**src/rtl/fifo_pkg.sv**
```systemverilog
// rtl/fifo_pkg.sv - shared pointer helpers and flag constants for the async FIFO read/write sides
package fifo_pkg;

  // Helpers work on up to 32-bit pointers; callers zero-extend and pass the real width.
  localparam int ptr_max_w = 32;

  typedef logic empty_flag_t;
  localparam empty_flag_t empty_rst = 1'b1;

  function automatic logic [ptr_max_w-1:0] width_mask(input int width);
    logic [ptr_max_w-1:0] m;
    m = '0;
    for (int i = 0; i < ptr_max_w; i++)
      if (i < width) m[i] = 1'b1;
    return m;
  endfunction

  function automatic logic [ptr_max_w-1:0] bin2gray(input logic [ptr_max_w-1:0] b, input int width);
    logic [ptr_max_w-1:0] bm;
    bm = b & width_mask(width);
    return bm ^ (bm >> 1);
  endfunction

  function automatic logic [ptr_max_w-1:0] gray2bin(input logic [ptr_max_w-1:0] g, input int width);
    logic [ptr_max_w-1:0] gm;
    logic [ptr_max_w-1:0] b;
    gm = g & width_mask(width);
    b  = '0;
    for (int i = 0; i < ptr_max_w; i++)
      b[i] = ^(gm >> i);
    return b;
  endfunction

endpackage

```
**src/rtl/fifo_sync2.sv**
```systemverilog
// rtl/fifo_sync2.sv - two-flop synchroniser for a Gray pointer crossing clock domains
module fifo_sync2 #(
  parameter int W = 8
) (
  input  logic         clk,
  input  logic         rst_n,
  input  logic [W-1:0] d,
  output logic [W-1:0] q
);

  logic [W-1:0] stage1;

  always_ff @(posedge clk or negedge rst_n) begin
    if (!rst_n) begin
      stage1 <= '0;
      q      <= '0;
    end else begin
      stage1 <= d;
      q      <= stage1;
    end
  end

endmodule

```
**src/rtl/fifo_read_empty.sv**
```systemverilog
// rtl/fifo_read_empty.sv - read pointer, RAM read address and registered empty flag
// Optional almost-empty output enabled by defining FIFO_READ_AEMPTY_EN.
module fifo_read_empty
  import fifo_pkg::*;
#(
  parameter int size = 8
`ifdef FIFO_READ_AEMPTY_EN
  , parameter int AEMPTY_THR = 2
`endif
) (
  input  logic            clk,
  input  logic            rst_n,
  input  logic            rinc,
  input  logic [size-1:0] wptr,
  output logic [size-2:0] radr,
  output logic [size-1:0] rptr,
  output logic            rempty,
  output logic [size-1:0] rq2_wptr
`ifdef FIFO_READ_AEMPTY_EN
  , output logic          raempty
`endif
);

  logic [size-1:0] rbin;
  logic [size-1:0] rbin_next;
  logic [size-1:0] rgray_next;

  fifo_sync2 #(.W(size)) u_sync (
    .clk   (clk),
    .rst_n (rst_n),
    .d     (wptr),
    .q     (rq2_wptr)
  );

  // A read while empty is dropped here, so the pointer can never pass the write pointer.
  assign rbin_next  = rbin + {{(size-1){1'b0}}, rinc & ~rempty};
  assign rgray_next = rbin_next ^ (rbin_next >> 1);
  assign radr       = rbin[size-2:0];

  always_ff @(posedge clk or negedge rst_n) begin
    if (!rst_n) begin
      rbin   <= '0;
      rptr   <= '0;
      rempty <= empty_rst;
    end else begin
      rbin   <= rbin_next;
      rptr   <= rgray_next;
      rempty <= (rgray_next == rq2_wptr);
    end
  end

`ifdef FIFO_READ_AEMPTY_EN
  localparam logic [ptr_max_w-1:0] cnt_mask = width_mask(size);

  logic [ptr_max_w-1:0] wbin_sync;
  logic [ptr_max_w-1:0] rcount;

  // Occupancy seen from the read side, modulo the pointer range.
  assign wbin_sync = gray2bin(ptr_max_w'(rq2_wptr), size);
  assign rcount    = (wbin_sync - ptr_max_w'(rbin_next)) & cnt_mask;

  always_ff @(posedge clk or negedge rst_n) begin
    if (!rst_n) raempty <= empty_rst;
    else        raempty <= (rcount <= ptr_max_w'(AEMPTY_THR));
  end
`endif

endmodule
```
**config.mk**
```make
export PLATFORM = ihp-sg13g2
export DESIGN_NAME = fifo_read_empty
export DESIGN_NICKNAME = d
export VERILOG_FILES = /design/src/rtl/fifo_pkg.sv /design/src/rtl/fifo_sync2.sv /design/src/rtl/fifo_read_empty.sv
export SDC_FILE = /design/constraint.sdc
export NUM_CORES = 1
export LEC_CHECK = 0
export BUFFER_PORTS_ARGS = -buffer_cell sg13g2_buf_2
export CAP_MARGIN = 10
export CORE_MARGIN = 20
export CORE_UTILIZATION = 37
export DETAILED_ROUTE_END_ITERATION = 8
export SYNTH_ARGS = -nofsm -noshare
export SYNTH_HDL_FRONTEND = slang
export SYNTH_SLANG_ARGS = --single-unit
```
**constraint.sdc**
```tcl
create_clock -name clk -period 3.06 [get_ports clk]
set_input_delay 0.612 -clock clk [delete_from_list [all_inputs] [get_ports clk]]
set_output_delay 0.612 -clock clk [all_outputs]
set_load 0.02 [all_outputs]
```
**ihp-sg13g2_excerpts/config.mk**
```make
# Some lines of ihp-sg13g2/config.mk
# The design's config.mk overrides what is set with ?=.
export DONT_USE_CELLS += \
sg13g2_lgcp_1 \
sg13g2_sighold \
sg13g2_slgcp_1 \
sg13g2_dfrbp_2
export IO_PLACER_V ?= Metal2
export IO_PLACER_H ?= Metal3
export CORE_MARGIN ?= 17.5
export PLACE_DENSITY ?= 0.65
export MIN_ROUTING_LAYER    ?= Metal2
export MAX_ROUTING_LAYER    ?= Metal5
```
**ihp-sg13g2_excerpts/tech.lef**
```lef
# Some lines of ihp-sg13g2/lef/sg13g2_tech.lef
LAYER Metal1
  TYPE ROUTING ;
  DIRECTION HORIZONTAL ;
  PITCH 0.42 ;
  WIDTH 0.16 ;
END Metal1
LAYER Metal2
  TYPE ROUTING ;
  DIRECTION VERTICAL ;
  PITCH 0.48 ;
  WIDTH 0.20 ;
END Metal2
LAYER Metal3
  TYPE ROUTING ;
  DIRECTION HORIZONTAL ;
  PITCH 0.42 ;
  WIDTH 0.20 ;
END Metal3
LAYER Metal4
  TYPE ROUTING ;
  DIRECTION VERTICAL ;
  PITCH 0.48 ;
  WIDTH 0.20 ;
END Metal4
LAYER Metal5
  TYPE ROUTING ;
  DIRECTION HORIZONTAL ;
  PITCH 0.42 ;
  WIDTH 0.20 ;
END Metal5
# Some lines of ihp-sg13g2/lef/sg13g2_stdcell.lef
SITE CoreSite
  CLASS CORE ;
  SIZE 0.48 BY 3.78 ;
END CoreSite
```
**ihp-sg13g2_excerpts/setRC.tcl**
```tcl
# Some lines of ihp-sg13g2/setRC.tcl
# Resistance in kohm and capacitance in pF, per um of wire. Final timing uses extracted values instead.
set_layer_rc -layer Metal2 -resistance 2.53519E-03 -capacitance 1.69121E-04
set_layer_rc -layer Metal3 -resistance 1.54329E-03 -capacitance 1.82832E-04
set_layer_rc -layer Metal4 -resistance 6.31424E-04 -capacitance 1.66454E-04
set_layer_rc -layer Metal5 -resistance 6.84051E-04 -capacitance 8.57431E-05
set_wire_rc -signal -resistance 2.07259E-03 -capacitance 1.73072E-04
set_wire_rc -clock -resistance 2.48603E-03 -capacitance 1.44812E-04
```
**ihp-sg13g2_excerpts/cells.lib**
```liberty
/* Parts of the Liberty data used for synthesis and timing (excerpt, values as in the source). It
   holds, for a selection of cell families, the type with the most total area after synthesis (run
   1). Some cells of the worst setup path after layout (run 1) are included. Delay tables are given
   for some arcs of that path, cut to the rows and columns near its slews and loads. Where several
   tables fit an arc's edges, the slowest sets its delay; tables that set no delay on this path are
   left out. Other cells, attributes and tables are omitted. */
/* ihp-sg13g2/lib/sg13g2_stdcell_typ_1p20V_25C.lib */
library (sg13g2_stdcell_typ_1p20V_25C) {
  delay_model : table_lookup;
  capacitive_load_unit (1,pf);
  leakage_power_unit : "1pW";
  time_unit : "1ns";
  voltage_unit : "1V";
  nom_temperature : 25;
  nom_voltage : 1.2;
  operating_conditions (sg13g2_stdcell_typ_1p20V_25C) {
    process : 1;
    temperature : 25;
    voltage : 1.2;
  }
  lu_table_template (TIMING_DELAY_7x7ds1) {
    variable_1 : input_net_transition;
    variable_2 : total_output_net_capacitance;
  }
  cell (sg13g2_a22oi_1) {
    area : 10.8486;
    cell_leakage_power : 138.865;
    pin (Y) {
      direction : "output";
      function : "!((A1*A2)+(B1*B2))";
      timing () {
        related_pin : "A1";
        timing_sense : negative_unate;
        timing_type : combinational;
        when : "(A2 * B1)";
        cell_fall (TIMING_DELAY_7x7ds1) {
          index_1 ("0.0186, 0.0966, 0.174");
          index_2 ("0.001, 0.0234");
          values ( \
            "0.0444888, 0.13967", \
            "0.0760862, 0.181709", \
            "0.0964667, 0.219119" \
          );
        }
      }
    }
    pin (A1) {
      direction : "input";
      capacitance : 0.00310361;
    }
    pin (A2) {
      direction : "input";
      capacitance : 0.00309569;
    }
    pin (B1) {
      direction : "input";
      capacitance : 0.00303787;
    }
    pin (B2) {
      direction : "input";
      capacitance : 0.00301539;
    }
  }
  cell (sg13g2_buf_2) {
    area : 9.072;
    pin (X) {
      direction : "output";
      function : "A";
      timing () {
        related_pin : "A";
        timing_sense : positive_unate;
        timing_type : combinational;
        cell_rise (TIMING_DELAY_7x7ds1) {
          index_1 ("0.0186, 0.0966");
          index_2 ("0.001, 0.0468");
          values ( \
            "0.0560683, 0.126202", \
            "0.0935084, 0.164723" \
          );
        }
      }
    }
    pin (A) {
      direction : "input";
      capacitance : 0.00261926;
    }
  }
  cell (sg13g2_dfrbpq_1) {
    area : 48.9888;
    cell_leakage_power : 510.516;
    pin (Q) {
      direction : "output";
      function : "IQ";
    }
    pin (CLK) {
      direction : "input";
      capacitance : 0.00276968;
    }
    pin (D) {
      direction : "input";
      capacitance : 0.00141962;
    }
    pin (RESET_B) {
      direction : "input";
      capacitance : 0.00508666;
    }
    ff (IQ,IQN) {
      clear : "RESET_B'";
      clocked_on : "CLK";
      next_state : "D";
    }
  }
  cell (sg13g2_nand2_1) {
    area : 7.2576;
    cell_leakage_power : 81.2456;
    pin (Y) {
      direction : "output";
      function : "!(A*B)";
    }
    pin (A) {
      direction : "input";
      capacitance : 0.00288593;
    }
    pin (B) {
      direction : "input";
      capacitance : 0.00297812;
    }
  }
  cell (sg13g2_nand4_1) {
    area : 10.8864;
    pin (Y) {
      direction : "output";
      function : "!(A*B*C*D)";
      timing () {
        related_pin : "D";
        timing_sense : negative_unate;
        timing_type : combinational;
        cell_fall (TIMING_DELAY_7x7ds1) {
          index_1 ("0.0186, 0.0966");
          index_2 ("0.0234, 0.039");
          values ( \
            "0.26089, 0.383439", \
            "0.289985, 0.412895" \
          );
        }
      }
    }
    pin (A) {
      direction : "input";
      capacitance : 0.00287103;
    }
    pin (B) {
      direction : "input";
      capacitance : 0.00301034;
    }
    pin (C) {
      direction : "input";
      capacitance : 0.00302907;
    }
    pin (D) {
      direction : "input";
      capacitance : 0.00299934;
    }
  }
  cell (sg13g2_nor3_1) {
    area : 9.072;
    pin (Y) {
      direction : "output";
      function : "!(A+B+C)";
      timing () {
        related_pin : "B";
        timing_sense : negative_unate;
        timing_type : combinational;
        cell_rise (TIMING_DELAY_7x7ds1) {
          index_1 ("0.0186, 0.0966, 0.174, 0.3294, 0.6408");
          index_2 ("0.001, 0.0234");
          values ( \
            "0.0713288, 0.270165", \
            "0.0964829, 0.298894", \
            "0.112423, 0.325133", \
            "0.133441, 0.375226", \
            "0.161297, 0.45986" \
          );
        }
      }
    }
    pin (A) {
      direction : "input";
      capacitance : 0.00301098;
    }
    pin (B) {
      direction : "input";
      capacitance : 0.00302226;
    }
    pin (C) {
      direction : "input";
      capacitance : 0.00289876;
    }
  }
  cell (sg13g2_o21ai_1) {
    area : 9.072;
    cell_leakage_power : 126.64;
    pin (Y) {
      direction : "output";
      function : "!((A1+A2)*B1)";
    }
    pin (A1) {
      direction : "input";
      capacitance : 0.00337155;
    }
    pin (A2) {
      direction : "input";
      capacitance : 0.0033406;
    }
    pin (B1) {
      direction : "input";
      capacitance : 0.00320963;
    }
  }
  cell (sg13g2_or4_1) {
    area : 14.5152;
    pin (X) {
      direction : "output";
      function : "(A+B+C+D)";
      timing () {
        related_pin : "A";
        timing_sense : positive_unate;
        timing_type : combinational;
        cell_fall (TIMING_DELAY_7x7ds1) {
          index_1 ("0.0186, 0.0966, 0.174");
          index_2 ("0.001, 0.0234, 0.039");
          values ( \
            "0.186325, 0.273292, 0.314355", \
            "0.21251, 0.299456, 0.341238", \
            "0.231399, 0.318971, 0.360401" \
          );
        }
      }
    }
    pin (A) {
      direction : "input";
      capacitance : 0.00258785;
    }
    pin (B) {
      direction : "input";
      capacitance : 0.00249715;
    }
    pin (C) {
      direction : "input";
      capacitance : 0.00246439;
    }
    pin (D) {
      direction : "input";
      capacitance : 0.00238229;
    }
  }
  cell (sg13g2_xnor2_1) {
    area : 14.5152;
    cell_leakage_power : 194.767;
    pin (Y) {
      direction : "output";
      function : "!(A^B)";
    }
    pin (A) {
      direction : "input";
      capacitance : 0.00562179;
    }
    pin (B) {
      direction : "input";
      capacitance : 0.00508831;
    }
  }
}
```
**Use of the excerpt's cells after synthesis (run 1)**

Instances and area:

| library cell | number | area of all instances (µm²) |
|---|---|---|
| dfrbpq_1 | 32 | 1567.6 |
| xnor2_1 | 16 | 232.2 |
| o21ai_1 | 6 | 54.4 |
| nand2_1 | 6 | 43.5 |
| a22oi_1 | 4 | 43.4 |
| nor3_1 | 4 | 36.3 |
| or4_1 | 2 | 29.0 |
| nand4_1 | 2 | 21.8 |
| other types (15) | 39 | 372.0 |
| total | 111 | 2400.3 |

**Cell delays on the worst setup path of the routed design (run 1)**

Extracted parasitics: loads include the wires, and delays are computed at the effective capacitance, not at the whole load.

- Path type: input port to flip-flop
- Arrival at the input port: 0.6120 ns

Arcs:

| library cell | pins | edges | input wire delay (ns) | slew at the input (ns) | output load (pF) | cell delay (ns) |
|---|---|---|---|---|---|---|
| buf_2 | A to X | rise to rise | 0.0000 | 0.0001 | 0.0198 | 0.0757 |
| nand4_1 | D to Y | rise to fall | 0.0002 | 0.0495 | 0.0275 | 0.3046 |
| nor3_1 | B to Y | fall to rise | 0.0003 | 0.3246 | 0.0179 | 0.3140 |
| nor3_1 | C to Y | rise to fall | 0.0002 | 0.2795 | 0.0064 | 0.0989 |
| nor3_1 | B to Y | fall to rise | 0.0000 | 0.0717 | 0.0048 | 0.1225 |
| a22oi_1 | A1 to Y | rise to fall | 0.0000 | 0.1005 | 0.0051 | 0.0966 |
| or4_1 | A to X | fall to fall | 0.0001 | 0.0672 | 0.0020 | 0.2064 |

- Arrival: 1.8315 ns
- Data required time: 3.1576 ns
- Setup slack: 1.3261 ns

==> impl_metrics.yaml, run 1 <==
run_status:
  status: "complete, no violations"
clock_tree:
  clock_sinks: 32
  cts_root_buffer: "buf_4"
  clk-insertion-delay-late_ns: 0.22
  cts_buffer_depth: 2
  holdBufCountCts: 0
  post-cts-setup-buffers: 0
  cts_tree: "done"
  cts_resized: 0
  clk_pin_slew_ns: 0.04
  cts_htree_levels: 3
  cts_buffers: 9
synth:
  synth_area_um2: 2400
  synth-compound-area-share: 0.0612
  synthMuxAreaShare: 0.00756
  avgSynthCellArea_um2: 21.6
  yosys.area_share.simple: 0.143
  ys_types: 23
  syn_nets: 122
  syn_inst: 111
  synth-seq-area-share: 0.653
  synth_seq_cells: 32
  synth-xor-area-share: 0.115
  yosys_warnings: 1
  synth_comb_area_leader: "simple AND/OR/NAND/NOR gates"
global_route:
  grt_pass1_wl_um: 5930
  globalRoute.totalOverflow: 0
  groute.usage.overall: 0.0406
  metal3_usage: 0.0648
  grt_pass1_vias: 895
  grt-busiest-layer: "Metal2"
  use_metal4: 0
  antenna_found_initial: 0
  grt_max_degree: 9
  metal2_usage: 0.102
flow_run:
  max_cap_viol_count: 0
placed_design:
  io_buffers: 34
  gp_congestion: 0.509
  hpwlAfterDp_um: 3090
  postPlaceCellArea_um2: 2730
power_and_ir_drop:
  swShare: 0.256
  power_density_nw_per_um2: 450
  switchingPower_w: 0.000330
  clkPwrFrac: 0.152
  finalPower_w: 0.00129
  intPower_w: 0.000956
  combPwrFrac: 0.269
  irDropWorstVdd_mv: 3.68
  seq_power_share: 0.580
  p_leak_nw: 215
routing:
  via_per_inst: 5.64
  drt_iter0_markers: 47
  routed-wl-metal3_um: 1650
  metal2_length_um: 2180
  vias: 886
  drcViolationCount: 0
  routedWlPerCell_um: 24.7
  wl_um: 3890
  detail-route-antenna-nets: 0
  wl_metal4_um: 53
  drt_first_pass_iters: 4
die:
  io_pins: 35
  die-area_um2: 14500
  num_rows: 20
  fp.dieH_um: 121
  taps: 0
  fp.dieW_um: 121
  coreArea_um2: 6060
  start_util: 0.396
cells_and_area:
  area_growth_pct: 19.2
  utilization: 0.472
  stdcell_area_um2: 2860
  antenna_cells: 0
  layout-drive-gt1-share: 0.280
  nNetsFinal: 170
timing:
  min_period_ns: 1.73
  setup_viol: 0
  grt_setup_unrepaired: "false"
  holdWs_ns: 0.194
  fin_skew_ns: 0.00210
  tns_ns: 0
  final_min_period_over_clock_period: 0.567
  worst_pin_slew_ns: 0.325
  relSlewSlack: 0.871
  fmax_ghz: 0.577
  drv_slew: 0
  hold_violations: 0
  drv_fanout: 0
setup_path:
  endpoint_kind: "register"
  worstPathMaxFanout: 5
  startpoint_type: "input port"
  required_ns: 3.16
  cp.arrival_ns: 1.83
  crit_type: "in -> reg"
min_path:
  hp-class: "reg -> reg"
## critical path, cell delays in order
cell     delay [ns]
buf_2          0.08
nand4_1        0.30
nor3_1         0.31
nor3_1         0.10
nor3_1         0.12
a22oi_1        0.10
or4_1          0.21
## metrics by stage
step | cells | setup WS (ns)
floorplan | 111 | 1.38
global placement | 148 | 1.20
detailed placement | 148 | 1.12
CTS | 157 | 1.36
global route | 157 | 1.29
finish | 157 | 1.33
## layer usage
layer / up-vias / part of all wire
Metal3: 14 / 0.42
Metal5: - / 0
Metal4: 0 / 0.014
Metal2: 376 / 0.56
Metal1: 496 / -
## layout by cell type (no fill, tap or decap), drive strengths merged, types with 2 or more instances in the layout
cell and count:
nor3 5, o21ai 6, nand2 6, nor2b 3, or4 2, a22oi 4
or2 2, nand3 4, inv 5, nand4 2, nand2b 3, a21oi 4
xnor2 16, and2 2, nor2 4, or3 2, xor2 3, dfrbpq 32
buf 49
## final timing paths
| check | start | endpoint | slack, ns | cells past startpoint |
|---|---|---|---|---|
| min | u_sync.stage1[6] | u_sync.q[6] | 0.19 | 0 |
| max in group asynchronous | rst_n | rbin[1] | 1.95 | 3 |
| max reg2reg | rempty | rempty | 1.54 | 6 |
| max | rinc | rempty | 1.33 | 7 |
| min reg2reg | u_sync.stage1[6] | u_sync.q[6] | 0.19 | 0 |
| min in group asynchronous | rst_n | rbin[6] | 0.62 | 1 |
## registers in the layout, indices dropped and copies added (netlist names)
signal         flops
rempty             1
rbin               8
u_sync.q           8
rptr               7
u_sync.stage1      8
## power groups by stage
stage / clock network (W) / registers, W / logic, W
after floorplan: 0 / 0.000795 / 0.000182
after global placement: 0 / 0.000749 / 0.000348
after detailed placement: 0 / 0.000752 / 0.000351
after CTS: 0.000203 / 0.000747 / 0.000352
after global routing: 0.000220 / 0.000757 / 0.000379
final: 0.000195 / 0.000746 / 0.000345
## cells by family after synthesis
logic type | after synthesis
and+or+nand+nor | 36
DFF | 32
xor gates and xnor gates | 19
AOI/OAI and AO/OA | 15
buffers and inverters | 8
muxes | 1
## Yosys cell counts
library cell	n	area, um2
a21o_1	1	12.7
a21oi_1	4	36.3
a22oi_1	4	43.4
and2_1	2	18.1
and4_1	1	14.5
buf_1	3	21.8
dfrbpq_1	32	1570
inv_1	5	27.2
mux2_1	1	18.1
nand2_1	6	43.5
nand2b_1	3	27.2
nand3_1	4	36.3
nand4_1	2	21.8
nor2_1	4	29.0
nor2b_1	3	27.2
nor3_1	4	36.3
nor3_2	1	16.3
o21ai_1	6	54.4
or2_1	2	18.1
or3_1	2	25.4
or4_1	2	29.0
xnor2_1	16	232
xor2_1	3	43.5
## area by class of cell
class	count	area, um2
clock buffer	9	131
inverter	5	27.2
fill	359	3200
timing repair buffer	40	352
sequential	32	1570
multi-input combinational	71	784
(Power assumes the default switching activity.)
==> run 2, diff against run 1 <==
ABC_AREA = 1   (was default)
clock period = 1.4 ns   (was 3.06 ns; I/O delays follow)
==> impl_metrics.yaml, run 2 <==
run_status:
  status: "complete, no violations"
routing:
  wl_um: 3660
  metal2_length_um: 2130
  drcViolationCount: 0
  via_per_inst: 5.10
  detail-route-antenna-nets: 0
  top_layer: "Metal4"
  routedWlPerCell_um: 21.1
  vias: 887
  routed-wl-metal3_um: 1520
  drt_iter0_markers: 49
  wl_metal4_um: 15
  drt_first_pass_iters: 3
timing:
  drv_fanout: 0
  drv_slew: 0
  hold_violations: 0
  final_min_period_over_clock_period: 0.880
  grt_setup_unrepaired: "false"
  fin_skew_ns: 0.00197
  relSlewSlack: 0.916
  setup_viol: 0
  min_period_ns: 1.23
  tns_ns: 0
  worst_pin_slew_ns: 0.211
  fmax_ghz: 0.812
power_and_ir_drop:
  p_leak_nw: 214
  irDropWorstVdd_mv: 6.21
  power_density_nw_per_um2: 1030
setup_path:
  crit_type: "reg -> reg"
  path_common_cell: "nand2_1"
  cp_top_family: "simple AND/OR/NAND/NOR gates"
  endpoint_kind: "register"
  path_buf_inv: 1
  cp.arrival_ns: 1.33
  worstPathMaxFanout: 7
  critPathMaxStageDelay_ns: 0.21
  required_ns: 1.50
  crit_chain: "nand2_2 -> nor3_1 -> nand3_1 -> buf_2 -> nor3_2 -> nand2_1 -> nand2_1 -> nand3_1 -> a21oi_1 -> nand2_1"
  ff2ff_setup_slack_ns: 0.17
  critPathSlowestCell: "dfrbpq_1"
  startpoint_type: "register"
cells_and_area:
  stdcell_area_um2: 2820
  mostFrequentLayoutCells: "buf_2, dfrbpq_1, nand2_1, nand3_1, inv_1"
  nNetsFinal: 187
  num-fill-cells: 368
  layout-drive-gt1-share: 0.305
  final_cell_count_no_fill: 174
  top_regs: "rbin x8, u_sync.q x8, u_sync.stage1 x8"
  area_growth_pct: 19.6
  mostFrequentLayoutCell: "buf_2"
  antenna_cells: 0
synth:
  ys_types: 17
  synth_top_area_share: 0.664
  syn_inst: 127
  synth_seq_cells: 32
  synth-seq-area-share: 0.664
  synthTopCellsByArea: "dfrbpq_1, nand2_1, nand3_1, inv_1, xnor2_1"
  yosys.area.top_type: "dfrbpq_1"
  synthFlopType: "dfrbpq_1"
  synth_area_um2: 2360
  avgSynthCellArea_um2: 18.6
  post-synth-top-count-cell: "dfrbpq_1"
  yosys_warnings: 1
  synthTopCellsByCount: "dfrbpq_1, nand2_1, nand3_1"
  syn_nets: 138
placed_design:
  postPlaceCellArea_um2: 2690
  gp_congestion: 0.489
  hpwlAfterDp_um: 2890
  io_buffers: 34
  placed_cells: 165
clock_tree:
  clk_pin_slew_ns: 0.04
  cts_buffers: 9
  cts_root_buffer: "buf_4"
  cts_htree_levels: 3
  cts_buffer_depth: 2
  clk-insertion-delay-late_ns: 0.22
  clock_sinks: 32
  post-cts-setup-buffers: 0
  cts_resized: 0
  cts_tree: "done"
  holdBufCountCts: 0
die:
  fp.dieH_um: 120
  taps: 0
  num_rows: 20
  start_util: 0.392
  io_pins: 35
  fp.dieW_um: 120
  die-area_um2: 14400
  coreArea_um2: 6020
global_route:
  grt_pass1_wl_um: 5760
  groute.usage.overall: 0.0386
  grt_max_degree: 9
  antenna_found_initial: 0
  globalRoute.totalOverflow: 0
  grt_pass1_vias: 953
min_path:
  hp-class: "in -> reg"
flow_run:
  max_cap_viol_count: 0
## run 2: cell count changes in the layout (fill, tap and decap cells not counted), moves of 4 or more
| cell | previous run | this run |
|---|---|---|
| nand2_1 | 6 | 31 |
| o21ai_1 | 6 | 1 |
| nand3_1 | 4 | 18 |
| inv_1 | 5 | 16 |
| a22oi_1 | 4 | 0 |
| nand2_2 | 0 | 6 |
| xnor2_1 | 16 | 5 |
## run 2: power by group
part	switching, W	total [W]	internal [W]
Combinational	0.000510	0.000849	0.000339
Sequential	0.0000992	0.00164	0.00154
Clock	0.000191	0.000425	0.000234
Total	0.000800	0.00291	0.00211
## run 2: cells by family (layout without fill, tap and decap cells)
group | count (synthesis) | after routing | share of synthesized area
AOI/OAI and AO/OA | 2 | 2 | 0.00769
xor gates and xnor gates | 5 | 5 | 0.0307
and+or+nand+nor | 71 | 71 | 0.254
DFF | 32 | 32 | 0.664
buffers and inverters | 17 | 64 | 0.0430
## run 2: layer usage
| layer | vias up | track usage |
|---|---|---|
| Metal5 | - | 0 |
| Metal4 | 0 | 0 |
| Metal3 | 2 | 0.0562 |
| Metal2 | 369 | 0.105 |
| Metal1 | 516 | - |
## run 2: worst paths after layout
| path | to | startpoint | depth (start not counted) |
|---|---|---|---|
| max in group asynchronous | u_sync.stage1[6] | rst_n | 2 |
| setup / recovery | rempty | rempty | 10 |
| hold reg to reg | u_sync.q[7] | u_sync.stage1[7] | 0 |
| min in group asynchronous | rbin[4] | rst_n | 1 |
| setup reg to reg | rempty | rempty | 10 |
| hold / removal | u_sync.stage1[4] | wptr[4] | 1 |
## run 2: metrics by stage
| step | worst slack, ns | utilization | total power (W) | hold slack, ns |
|---|---|---|---|---|
| after CTS | 0.152 | 0.469 | 0.00295 | 0.140 |
| after global routing | 0.0408 | 0.469 | 0.00309 | 0.126 |
| after detailed placement | 0.0267 | 0.447 | 0.00251 | 0.184 |
| final | 0.168 | 0.469 | 0.00291 | 0.149 |
| after floorplan | 0.257 | - | 0.00221 | 0.184 |
| after global placement | 0.0723 | 0.447 | 0.00250 | 0.184 |
## run 2: worst reg2reg max path, stage by stage, from the launching register on
cell	delay [ns]
dfrbpq_1	0.21
nand2_2	0.08
nor3_1	0.10
nand3_1	0.09
buf_2	0.12
nor3_2	0.11
nand2_1	0.09
nand2_1	0.07
nand3_1	0.08
a21oi_1	0.11
nand2_1	0.06
## run 2: cell type report
cell class / count / area, um2 / share of cell area
flip-flops and latches: 32 / 1570 / 0.555
multi-input cells: 78 / 691 / 0.245
repair buffers: 39 / 347 / 0.123
clock buffers: 9 / 131 / 0.0463
inverters: 16 / 87.1 / 0.0308
==> run 3, diff against run 2 <==
CORE_UTILIZATION = 47   (was 37)
PLACE_DENSITY = 0.76   (was default)
==> impl_metrics.yaml, run 3 (synthesized netlist as in run 2, its figures left out) <==
run_status:
  status: "complete, no violations"
cells_and_area:
  area_growth_pct: 21.1
  num-fill-cells: 264
  top_regs: "rbin x8, u_sync.q x8, u_sync.stage1 x8"
  antenna_cells: 0
  mostFrequentLayoutCell: "buf_2"
  mostFrequentLayoutCells: "buf_2, dfrbpq_1, nand2_1, nand3_1, inv_1"
  stdcell_area_um2: 2860
  layout-drive-gt1-share: 0.305
  nNetsFinal: 190
  utilization: 0.595
routing:
  detail-route-antenna-nets: 0
  vias: 933
  drt_iter0_markers: 69
  wl_um: 3810
  routedWlPerCell_um: 21.5
  drt_first_pass_iters: 4
  drcViolationCount: 0
  via_per_inst: 5.27
placed_design:
  dp_slack_ns: -0.0288
  gp_congestion: 0.510
  io_buffers: 34
  postPlaceCellArea_um2: 2700
  hpwlAfterDp_um: 2970
power_and_ir_drop:
  irDropWorstVdd_mv: 5.09
  clkPwrFrac: 0.145
  intPower_w: 0.00212
  switchingPower_w: 0.000825
  combPwrFrac: 0.300
  seq_power_share: 0.555
  p_leak_nw: 136
  swShare: 0.280
  power_density_nw_per_um2: 1030
global_route:
  grt_max_degree: 9
  globalRoute.totalOverflow: 0
  groute.usage.overall: 0.0467
  grt_pass1_vias: 947
  antenna_found_initial: 0
  grt_pass1_wl_um: 5880
min_path:
  hp-class: "in -> reg"
timing:
  worst_pin_slew_ns: 0.216
  setup_viol: 0
  final_min_period_over_clock_period: 0.909
  hold_violations: 0
  finalWorstSetupSlack_ns: 0.127
  holdWs_ns: 0.149
  relSlewSlack: 0.914
  fin_skew_ns: 0.00382
  tns_ns: 0
  drv_slew: 0
  drv_fanout: 0
  min_period_ns: 1.27
  fmax_ghz: 0.785
die:
  fp.dieW_um: 111
  die-area_um2: 12300
  io_pins: 35
  fp.dieH_um: 111
  coreArea_um2: 4800
  num_rows: 18
  taps: 0
  start_util: 0.492
setup_path:
  critPathSlowestCell: "dfrbpq_1"
  endpoint_kind: "register"
  cp.arrival_ns: 1.38
  cp_top_family: "simple AND/OR/NAND/NOR gates"
  path_buf_inv: 1
  required_ns: 1.51
  startpoint_type: "register"
  crit_chain: "nand2_2 -> nor3_1 -> nand3_1 -> buf_4 -> nor3_2 -> nand3_1 -> nand2_2 -> nand2_1 -> a21oi_1 -> nand2_1"
  critPathMaxStageDelay_ns: 0.21
  worstPathMaxFanout: 5
  crit_type: "reg -> reg"
clock_tree:
  cts_root_buffer: "buf_4"
  cts_htree_levels: 3
  cts_buffer_depth: 2
  clk_pin_slew_ns: 0.04
  clock_sinks: 32
  clk-insertion-delay-late_ns: 0.22
  cts_buffers: 9
  holdBufCountCts: 0
  cts_tree: "done"
flow_run:
  max_cap_viol_count: 0
==> run 3: layout make-up <==
type / instances / area, um2 / area share
Sequential cell: 32 / 1570 / 0.549
Inverter: 16 / 87.1 / 0.0305
Multi-Input combinational cell: 78 / 691 / 0.242
Timing Repair Buffer: 42 / 381 / 0.133
Clock buffer: 9 / 131 / 0.0457
==> run 3: final timing paths <==
kind | start | to | slack (ns) | cells after the start
worst max register to register | rempty | rempty | 0.13 | 10
max in group asynchronous | rst_n | rbin[1] | 0.83 | 2
worst min-delay path | wptr[1] | u_sync.stage1[1] | 0.15 | 1
worst min register to register | u_sync.stage1[7] | u_sync.q[7] | 0.19 | 0
worst max-delay path | rempty | rempty | 0.13 | 10
min in group asynchronous | rst_n | u_sync.q[7] | 0.28 | 1
==> run 3: power groups by stage <==
stage          clock network, W  logic (W)  registers [W]
2_1_floorplan                 0   0.000459        0.00176
3_3_place_gp                  0   0.000852        0.00164
3_5_place_dp                  0   0.000874        0.00165
4_1_cts                0.000442   0.000883        0.00164
5_1_grt                0.000480   0.000981        0.00166
6_report               0.000427   0.000885        0.00163
==> run 3: per-layer routing <==
layer | global-route usage | up-vias | routed length, um
Metal2 | 0.118 | 386 | 2040
Metal4 | 0 | 0 | 105
Metal5 | 0 | - | 0
Metal1 | - | 524 | -
Metal3 | 0.0745 | 23 | 1670
==> run 3: metrics by stage <==
stage | total power, W | cells
final | 0.00295 | 177
after CTS | 0.00296 | 175
after floorplan | 0.00221 | 127
after global routing | 0.00312 | 177
after detailed placement | 0.00252 | 166
after global placement | 0.00249 | 166
==> run 3: what timing repair did <==
item / in CTS / in global routing
gates resized for setup: 0 / 0
setup endpoints to repair: 0 / 1
setup buffers: 0 / 2
